===== config.mk =====
export PLATFORM = ihp-sg13g2
export DESIGN_NAME = ghr_spec
export DESIGN_NICKNAME = d
export VERILOG_FILES = /design/src/rtl/ghr_pkg.sv /design/src/rtl/ghr_ckpt_fifo.sv /design/src/rtl/ghr_spec.sv
export SDC_FILE = /design/constraint.sdc
export NUM_CORES = 1
export LEC_CHECK = 0
export BUFFER_PORTS_ARGS = -buffer_cell sg13g2_buf_2
export CORE_UTILIZATION = 56
export CTS_CLUSTER_SIZE = 4
export DETAILED_ROUTE_END_ITERATION = 6
export GPL_ROUTABILITY_DRIVEN = 0
export HOLD_SLACK_MARGIN = 0.15
export PLACE_DENSITY = 0.81
export SYNTH_ARGS = -nofsm -noshare
export SYNTH_HDL_FRONTEND = slang
export SYNTH_SLANG_ARGS = --single-unit
export TNS_END_PERCENT = 50

===== constraint.sdc =====
create_clock -name clk -period 1.45 [get_ports clk]
set_input_delay 0.3625 -clock clk [delete_from_list [all_inputs] [get_ports clk]]
set_output_delay 0.3625 -clock clk [all_outputs]
set_load 0.1 [all_outputs]

===== src/rtl/ghr_pkg.sv =====
// Global history register shared definitions.
// Used by the speculative GHR and the predictor table indexers.
package ghr_pkg;

    localparam int GHR_W = 8;
    localparam int GHR_D = 4;

    typedef logic [GHR_W-1:0] ghr_t;

endpackage


===== src/rtl/ghr_ckpt_fifo.sv =====
// Checkpoint queue of predicted directions for unresolved branches.
// 1 bit wide, D deep, with flush and occupancy count.
module ghr_ckpt_fifo
    import ghr_pkg::*;
#(
    parameter int D  = GHR_D,
    parameter int PW = (D > 1) ? $clog2(D) : 1,
    parameter int CW = $clog2(D + 1)
) (
    input  logic          clk,
    input  logic          reset,
    input  logic          push,
    input  logic          pop,
    input  logic          flush,
    input  logic          din,
    output logic          dout,
    output logic [CW-1:0] count,
    output logic          full,
    output logic          empty
);

    logic [D-1:0]  mem;
    logic [PW-1:0] wr_ptr;
    logic [PW-1:0] rd_ptr;

    // D need not be a power of two, so wrap by compare, not by overflow.
    function automatic logic [PW-1:0] wrap_inc(input logic [PW-1:0] p);
        return (p == PW'(D - 1)) ? '0 : p + PW'(1);
    endfunction

    assign dout  = mem[rd_ptr];
    assign full  = (count == CW'(D));
    assign empty = (count == '0);

    always_ff @(posedge clk) begin
        if (reset) begin
            mem    <= '0;
            wr_ptr <= '0;
            rd_ptr <= '0;
            count  <= '0;
        end else if (flush) begin
            wr_ptr <= '0;
            rd_ptr <= '0;
            count  <= '0;
        end else begin
            if (push) begin
                mem[wr_ptr] <= din;
                wr_ptr      <= wrap_inc(wr_ptr);
            end
            if (pop) begin
                rd_ptr <= wrap_inc(rd_ptr);
            end
            if (push && !pop) begin
                count <= count + CW'(1);
            end else if (pop && !push) begin
                count <= count - CW'(1);
            end
        end
    end

endmodule


===== src/rtl/ghr_spec.sv =====
// Speculative global history with in-order resolve and
// mispredict recovery from the committed history.
module ghr_spec
    import ghr_pkg::*;
#(
    parameter int W = GHR_W,
    parameter int D = GHR_D
) (
    input  logic                   clk,
    input  logic                   reset,
    input  logic                   predict_valid,
    input  logic                   predict_taken,
    output logic                   predict_ready,
    input  logic                   resolve_valid,
    input  logic                   resolve_taken,
    output logic [W-1:0]           spec_hist,
    output logic [W-1:0]           arch_hist,
    output logic                   mispredict,
    output logic [$clog2(D+1)-1:0] inflight,
    output logic                   err
);

    logic full;
    logic empty;
    logic head;
    logic pred_acc;
    logic res_acc;
    logic mis_ev;
    logic push;

    assign predict_ready = !full;
    assign pred_acc      = predict_valid && !full;
    assign res_acc       = resolve_valid && !empty;
    assign mis_ev        = res_acc && (head != resolve_taken);
    // Recovery discards a same-cycle prediction.
    assign push          = pred_acc && !mis_ev;

    ghr_ckpt_fifo #(
        .D (D)
    ) u_ckpt (
        .clk   (clk),
        .reset (reset),
        .push  (push),
        .pop   (res_acc),
        .flush (mis_ev),
        .din   (predict_taken),
        .dout  (head),
        .count (inflight),
        .full  (full),
        .empty (empty)
    );

    always_ff @(posedge clk) begin
        if (reset) begin
            spec_hist  <= '0;
            arch_hist  <= '0;
            mispredict <= 1'b0;
            err        <= 1'b0;
        end else begin
            mispredict <= mis_ev;
            if (resolve_valid && empty) begin
                err <= 1'b1;
            end
            if (res_acc) begin
                arch_hist <= {arch_hist[W-2:0], resolve_taken};
            end
            if (mis_ev) begin
                spec_hist <= {arch_hist[W-2:0], resolve_taken};
            end else if (pred_acc) begin
                spec_hist <= {spec_hist[W-2:0], predict_taken};
            end
        end
    end

endmodule

Word-level counts from Yosys, hierarchy flattened
Index checks and enable logic that the tools add are counted.
{ "op_classes": {"add_sub_neg": 4, "order_cmp": 3, "n_eq_ne": 4, "mux": 11, "bitwise": 1, "reduce_logical": 18} }
{ "ops": {"columns": ["op", "n"], "rows": [
  ["8-bit two-way mux", 2],
  ["1-bit logical AND", 8],
  ["2-bit by 3-bit less-than comparator with 1-bit output, second input constant", 2],
  ["3-bit two-way mux", 2],
  ["1-bit zero test", 5],
  ["2-bit by 1-bit adder with 2-bit output, second input constant", 2],
  ["4-bit bitwise mux", 1],
  ["2-bit == test, second input constant", 2],
  ["2-bit two-way mux", 2],
  ["2-bit nonzero test", 2],
  ["3-bit by 1-bit adder with 3-bit output, second input constant", 1],
  ["3-bit == test, second input constant", 1],
  ["3-bit zero test", 1],
  ["3-bit by 1-bit subtractor with 3-bit output, second input constant", 1],
  ["1-bit binary-select mux with 2-bit select", 1],
  ["1-bit demux with 2-bit select", 1],
  ["2-bit by 1-bit >= comparator with 1-bit output, second input constant", 1],
  ["1-bit two-way mux", 2],
  ["2-bit AND reduction", 1],
  ["2-bit OR reduction", 1],
  ["1-bit inequality test", 1],
  ["1-bit NOT", 1]
]} }
{ "word_totals": {"register_bits": 29, "input_bits": 6, "out_inout_bits": 22, "word_cells": 49} }

Longest topological paths before layout
Gate-level depths: netlist of the first run.
{ "depth": {"ltp_word": 10, "mapped_depth": 7, "mapped_depth_nobuf": 5} }

By module
From an unflattened synthesis of the first run, not the netlist that was laid out.
{ "hier_totals": {"cells_unflattened": 154, "hier_area_um2": 2736.1} }
{ "modules_own_cells": {"columns": ["mod", "n_inst", "cells_each", "area_each_um2", "seq_area_each_um2"], "rows": [
  ["ghr_spec", 1, 92, 1651.1, 881.8],
  ["ghr_ckpt_fifo", 1, 62, 1085.0, 538.9]
]} }

Worst setup path after synthesis of the first run
OpenSTA, ideal clock, no wires.
{ "synth_timing": {"path_type": "reg2out", "from": "register u_ckpt.count[2]", "to": "output predict_ready", "arrival_time_ps": 1172, "slack_ps": -84, "stages_incl_launch_ff": 2, "n_path_buf": 0, "cell_sequence": "dfrbpq_1 nand2_1"} }
{ "synth_via": {"elab_chain_len": 2} }
{ "synth_rtl": {"columns": ["item", "line", "text"], "rows": [
  ["start: declaration", "ghr_ckpt_fifo.sv:17", "output logic [CW-1:0] count,"],
  ["start signal: assignment", "ghr_ckpt_fifo.sv:54", "count <= count + CW'(1);"],
  ["start signal: assignment", "ghr_ckpt_fifo.sv:56", "count <= count - CW'(1);"],
  ["3-bit == test", "ghr_ckpt_fifo.sv:32", "assign full = (count == CW'(D));"],
  ["1-bit zero test", "ghr_spec.sv:31", "assign predict_ready = !full;"],
  ["end: declaration", "ghr_spec.sv:13", "output logic predict_ready,"]
]} }
Every way passes these cells.

Final worst setup path of the first run
{ "layout_timing": {"from": "register u_ckpt.rd_ptr[1]", "to": "register spec_hist[2]"} }
{ "layout_via": {"elab_chain_len": 5, "elab_cells_between_ends": 6, "cone_classes": "eq/ne (1); mux (3); reduce/logical (2)"} }
{ "layout_rtl": {"columns": ["item", "line", "text"], "rows": [
  ["start: declaration", "ghr_ckpt_fifo.sv:24", "logic [PW-1:0] rd_ptr;"],
  ["start signal: assignment", "ghr_ckpt_fifo.sv:51", "rd_ptr <= wrap_inc(rd_ptr);"],
  ["1-bit binary-select mux with 2-bit select *", "ghr_ckpt_fifo.sv:31", "assign dout = mem[rd_ptr];"],
  ["1-bit two-way mux (not written as such) *", "ghr_ckpt_fifo.sv:31", null],
  ["1-bit inequality test *", "ghr_spec.sv:34", "assign mis_ev = res_acc && (head != resolve_taken);"],
  ["1-bit logical AND *", "ghr_spec.sv:34", null],
  ["8-bit two-way mux or 2-bit nonzero test (tied branches)", null, null],
  ["end signal: assignment", "ghr_spec.sv:68", "spec_hist <= {arch_hist[W-2:0], resolve_taken};"],
  ["end signal: assignment", "ghr_spec.sv:70", "spec_hist <= {spec_hist[W-2:0], predict_taken};"],
  ["end: declaration", "ghr_spec.sv:16", "output logic [W-1:0] spec_hist,"]
]} }
Mark *: on every way between the ends. The rest lies on a longest branch, timed or not. The select of a mux whose other input is x is not followed.
A chain may end at the register's enable or synchronous reset.

==> results of run 1 <==
## cells in the final DEF (no fill, tap or decap)
master	n
nand2b_1	4
a221oi_1	1
nor2_1	15
buf_4	9
buf_2	28
mux2_1	17
a21oi_1	13
nor3_1	8
xnor2_1	5
a22oi_1	2
nor3_2	2
or2_1	3
nand2_2	1
tiehi	29
nand4_1	3
nand3_1	7
o21ai_1	3
inv_1	7
nand2_1	24
buf_1	13
dfrbpq_1	29
a21oi_2	1
nor2b_1	14
## layout make-up
type / instances / area share
inverter: 4 / 0.00638
sequential: 29 / 0.416
tie: 29 / 0.0617
clock buffer: 9 / 0.0383
multi-input combinational: 123 / 0.370
timing repair buffer: 41 / 0.102
clock inverter: 3 / 0.00479
## sequential cells by signal, summed over array words and instances, names as in the netlist
name           cells
arch_hist          8
mispredict         1
u_ckpt.mem         4
u_ckpt.rd_ptr      2
spec_hist          8
u_ckpt.count       3
err                1
u_ckpt.wr_ptr      2
## per-stage QoR
stage           util  hold slack (ns)  worst slack, ns  total power, µW
2_1_floorplan      -            0.323           0.0497             1370
3_3_place_gp   0.685            0.276            0.163             1410
3_5_place_dp   0.685            0.291           0.0634             1420
4_1_cts        0.715            0.300            0.128             1840
5_1_grt        0.715            0.311          0.00242             1910
6_report       0.715            0.292            0.108             1830
## metal layers
metal | wire (µm) | global-route usage | vias to the layer above
Metal5 | 0 | 0 | -
Metal3 | 2030 | 0.0930 | 22
Metal4 | 125 | 0 | 0
Metal1 | - | - | 697
Metal2 | 2900 | 0.189 | 577
## cells by family after synthesis
group / synth area share
DFF: 0.509
muxes: 0.110
xor gates and xnor gates: 0.0260
AOI/OAI and AO/OA: 0.0702
and+or+nand+nor: 0.244
buffers and inverters: 0.0377
other: 0.00260
## cells in the mapped netlist, types with 4 or more instances
| cell | number |
|---|---|
| inv_1 | 4 |
| nor2b_1 | 14 |
| nand2_1 | 25 |
| nand3_1 | 7 |
| xnor2_1 | 5 |
| nand2b_1 | 4 |
| dfrbpq_1 | 29 |
| buf_1 | 5 |
| nor2_1 | 15 |
| mux2_1 | 17 |
| a21oi_1 | 13 |
| nor3_1 | 8 |
## critical path, stage by stage, from the launching register on
cell      delay (ns)
dfrbpq_1        0.22
mux2_1          0.21
mux2_1          0.19
nand3_1         0.24
buf_1           0.16
nor2b_1         0.09
nor3_1          0.09
## power groups by stage
stage | Sequential (µW) | Clock [µW] | Combinational (µW)
floorplan | 1250 | 0 | 119
global placement | 1160 | 0 | 254
detailed placement | 1160 | 0 | 260
CTS | 1150 | 432 | 260
global route | 1150 | 471 | 281
finish | 1150 | 422 | 262
## how the worst max path moves through the flow
| stage | endpoint | depth (start not counted) | slack [ns] |
|---|---|---|---|
| 4_1_cts | spec_hist[2]$_SDFFE_PP0P_ | 6 | 0.13 |
| 5_1_grt | spec_hist[7]$_SDFFE_PP0P_ | 6 | 0.002 |
| 3_5_place_dp | spec_hist[2]$_SDFFE_PP0P_ | 7 | 0.06 |
| 3_3_place_gp | spec_hist[4]$_SDFFE_PP0P_ | 7 | 0.16 |
| 6_report | spec_hist[2]$_SDFFE_PP0P_ | 6 | 0.11 |
| 2_1_floorplan | spec_hist[5]$_SDFFE_PP0P_ | 6 | 0.05 |
==> results.cfg, run 1 <==
[die]
std_cell_rows = 18
initial_utilization = 0.586
coreArea_um2 = 4770
num_tap_cells = 0
fp.dieW_um = 106
io_pins = 28
fp.dieArea_um2 = 11200
die_h_um = 106

[sta]
worst_clock_skew_ns = 0.00239
worst_slew_pin_slew_ns = 0.240
rsz0062_at_grt = no
final-setup-viol-count = 0
slew_viol_final = 0
drv_fanout = 0
min_period_over_period = 0.926
maxSlewHeadroom = 0.904
fin_setup_tns_ns = 0
period_needed_ns = 1.34
max_freq_ghz = 0.745
hold_viol = 0

[setup_path]
crit_path_end_kind = flip-flop
rrSetupSlack_ns = 0.11
crit_path_start = u_ckpt.rd_ptr[1]$_SDFFE_PP0P_
r2r_end = spec_hist[2]$_SDFFE_PP0P_
rr_worst_depth = 6
r2r-start = u_ckpt.rd_ptr[1]$_SDFFE_PP0P_
cp.required_ns = 1.53
critPathKind = flip-flop to flip-flop
worstSetupStartpointType = flip-flop
crit_path_max_fanout = 7
cp.arrival_ns = 1.42

[clock_tree]
postCtsSetupRepairBufs = 0
holdBufCountCts = 0
clk_latency_ns = 0.22
cts_tree = built
cts_htree_levels = 3
cts_sinks = 29
cts-buffers-inserted = 9
path_clk_slew_ns = 0.04
clockBufferDepth = 2
cts_resized = 0
cts_root_buffer = buf_4

[power_and_ir_drop]
pwr-share-seq = 0.627
comb_power_share = 0.143
p_leak_uw = 0.103
ir_worst_vdd_mv = 4.44
p_int_uw = 1440
switching_power_uw = 391
swShare = 0.213
p_clk_frac = 0.230
power.density_nw_per_um2 = 538

[global_route]
first_global_vias = 1286
grt_max_degree = 9
grt_overflow = 0
antenna_found_initial = 0
grt_pass1_wl_um = 7870
track_usage = 0.0673

[detailed_routing]
avgRoutedWirePerCell_um = 21.3
drc = 0
antenna_left = 0
drt_first_pass_iters = 4
vias_per_cell = 5.45
wl_um = 5060
drtIter0Drc = 74
vias = 1296

[finish]
regArea_um2 = 1420
finalInstanceArea_um2 = 3410
layout.cells.non_filler = 238
final_layout_size_suffix_gt1_frac = 0.172
fillCellCount = 216
antenna_cells = 0
final_net_count = 243
syn_to_final_growth_pct = 22.2
multi_input_area_um2 = 1260

[place]
placed_cell_area_um2 = 3260
hpwl_um = 4050
io_buffer_count = 27
placedCellCount = 226

[logic_synthesis]
ys_warn_count = 1
synthCells = 165
seq_area_frac_synth = 0.509
synthDistinctLibCells = 23
avgSynthCellArea_um2 = 16.9
synth_area_leaders = dfrbpq_1 (51%), mux2_1 (11%), nand2_1 (6.5%), nor2b_1 (4.5%), a21oi_1 (4.2%)
synthFlopType = dfrbpq_1
yosysTopAreaCell = dfrbpq_1
synth_top_area_share = 0.509
synth.cell_area_um2 = 2790
ys_seq_elements = 29

[worst_hold_path]
hold_path_depth = 2
hp-class = flip-flop to flip-flop
min_to = err$_SDFFE_PP0P_
hold_path_startpoint = err$_SDFFE_PP0P_

[status]
status = finished, final reports clean

[run]
cap_violations = 0
Note: power is estimated with default switching activity, not from simulation.
==> run 2: changes to the inputs <==
PLACE_DENSITY = 0.82   (was 0.81)
RECOVER_POWER = 25   (was default)
==> run 2 against run 1 <==
Largest cell class unchanged. Clock skew up 0.0025 ns. Count of clock-buffer cells in the layout unchanged. Global-route usage unchanged. Non-clock buffer count unchanged. Core utilization down 0.076 points. Critical endpoint is now u_ckpt.mem[3]$_SDFFE_PP0P_. Via count up 1.5%. Cell area down 0.11%. Critical path depth unchanged. Fmax up 5.7%.
==> results.cfg, run 2 (same netlist as run 1, synthesis figures left out) <==
[status]
status = finished, final reports clean

[clock_tree]
cts_sinks = 29
cts_root_buffer = buf_4
cts-buffers-inserted = 9
cts_htree_levels = 3
postCtsSetupRepairBufs = 0
cts_tree = built
clk_latency_ns = 0.21
holdBufCountCts = 0
cts_resized = 0
clockBufferDepth = 2
path_clk_slew_ns = 0.04

[die]
initial_utilization = 0.586
std_cell_rows = 18
fp.dieW_um = 106
fp.dieArea_um2 = 11200
io_pins = 28
coreArea_um2 = 4770
die_h_um = 106
num_tap_cells = 0

[run]
cap_violations = 0

[finish]
antenna_cells = 0
reg.largest.list = arch_hist (8), spec_hist (8), u_ckpt.mem (4)
final_net_count = 243
syn_to_final_growth_pct = 22.0
final_cell_mix = dfrbpq_1 (29), tiehi (29), nand2_1 (24)
final_layout_size_suffix_gt1_frac = 0.130

[sta]
rsz0062_at_grt = no
final-setup-viol-count = 0
whs_ns = 0.298
worst_slew_pin_slew_ns = 0.421
hold_viol = 0
fin_setup_tns_ns = 0
min_period_over_period = 0.876
worst_clock_skew_ns = 0.00492
slew_viol_final = 0
maxSlewHeadroom = 0.832
drv_fanout = 0
period_needed_ns = 1.27
max_freq_ghz = 0.787

[global_route]
first_global_vias = 1335
antenna_found_initial = 0
track_usage = 0.0673
grt_pass1_wl_um = 8190
grt_overflow = 0
grt_max_degree = 9

[setup_path]
cpMostUsedCell = mux2_1
worstSetupStartpointType = flip-flop
r2r-start = u_ckpt.rd_ptr[1]$_SDFFE_PP0P_
critPathKind = flip-flop to flip-flop
critPathCapture = u_ckpt.mem[3]$_SDFFE_PP0P_
r2r_end = u_ckpt.mem[3]$_SDFFE_PP0P_
crit_path_max_fanout = 4
cp.arrival_ns = 1.36
slowest_stage = dfrbpq_1
rrSetupSlack_ns = 0.18
crit_path_start = u_ckpt.rd_ptr[1]$_SDFFE_PP0P_
cpPeakStageDelay_ns = 0.22
path_cells = mux2_1, mux2_1, nand3_1, buf_2, nand4_1, mux2_1
rr_worst_depth = 6
cp.required_ns = 1.54
crit_path_end_kind = flip-flop

[detailed_routing]
drc = 0
vias_per_cell = 5.53
antenna_left = 0
avgRoutedWirePerCell_um = 20.5
drt_first_pass_iters = 4
wl_um = 4870
drtIter0Drc = 118
vias = 1315

[power_and_ir_drop]
power.density_nw_per_um2 = 540
p_leak_uw = 0.0979
ir_worst_vdd_mv = 4.20

[place]
hpwl_um = 3870
io_buffer_count = 27

[worst_hold_path]
hp-class = flip-flop to flip-flop
-- run 2: cell count changes in the layout (fill, tap and decap cells not counted) --
cell,previous run,this run
buf_2,28,17
buf_8,0,1
buf_1,13,23
-- run 2: metal layers --
layer | up-vias | routed length, µm | GRT usage
Metal1 | 694 | - | -
Metal2 | 593 | 2800 | 0.186
Metal3 | 28 | 1960 | 0.0947
Metal4 | 0 | 107 | 0
Metal5 | - | 0 | 0
-- run 2: how the worst min path moves through the flow --
stage                                       start                            end  slack (ns)  cells after the start
floorplan           u_ckpt.rd_ptr[1]$_SDFFE_PP0P_  u_ckpt.rd_ptr[1]$_SDFFE_PP0P_        0.32                      2
CTS                              err$_SDFFE_PP0P_               err$_SDFFE_PP0P_        0.30                      2
global placement                 err$_SDFFE_PP0P_               err$_SDFFE_PP0P_        0.28                      2
detailed placement               err$_SDFFE_PP0P_               err$_SDFFE_PP0P_        0.29                      2
global route                     err$_SDFFE_PP0P_               err$_SDFFE_PP0P_        0.31                      2
finish                           err$_SDFFE_PP0P_               err$_SDFFE_PP0P_        0.30                      2
-- run 2: power breakdown --
group | switching [µW] | total [µW] | internal (µW)
clock network | 196 | 429 | 233
logic | 182 | 261 | 79.0
registers | 20.0 | 1150 | 1130
total | 398 | 1840 | 1440
-- run 2: area by class of cell --
| class | count | area, µm² |
|---|---|---|
| timing repair buffer | 41 | 345 |
| inverter | 4 | 21.8 |
| clock buffer | 9 | 131 |
| multi-input combinational | 123 | 1260 |
| sequential | 29 | 1420 |
| clock inverter | 3 | 16.3 |
| fill | 249 | 1360 |
| tie | 29 | 210 |
-- run 2: stage by stage --
stage	setup WS, ns	instance area [µm²]	instances	power (µW)	util
floorplan	0.0497	3000	193	1370	-
global placement	0.150	3270	225	1410	0.686
detailed placement	0.0464	3270	225	1420	0.686
CTS	0.140	3420	237	1850	0.717
global route	0.105	3410	238	1910	0.715
finish	0.180	3410	238	1840	0.715
-- run 2: worst max-delay path: cells and delay by family (launching register included) --
| kind | cells | cell delay [ns] |
|---|---|---|
| muxes | 3 | 0.56 |
| and+or+nand+nor | 2 | 0.23 |
| DFF | 1 | 0.22 |
| buffers and inverters | 1 | 0.13 |
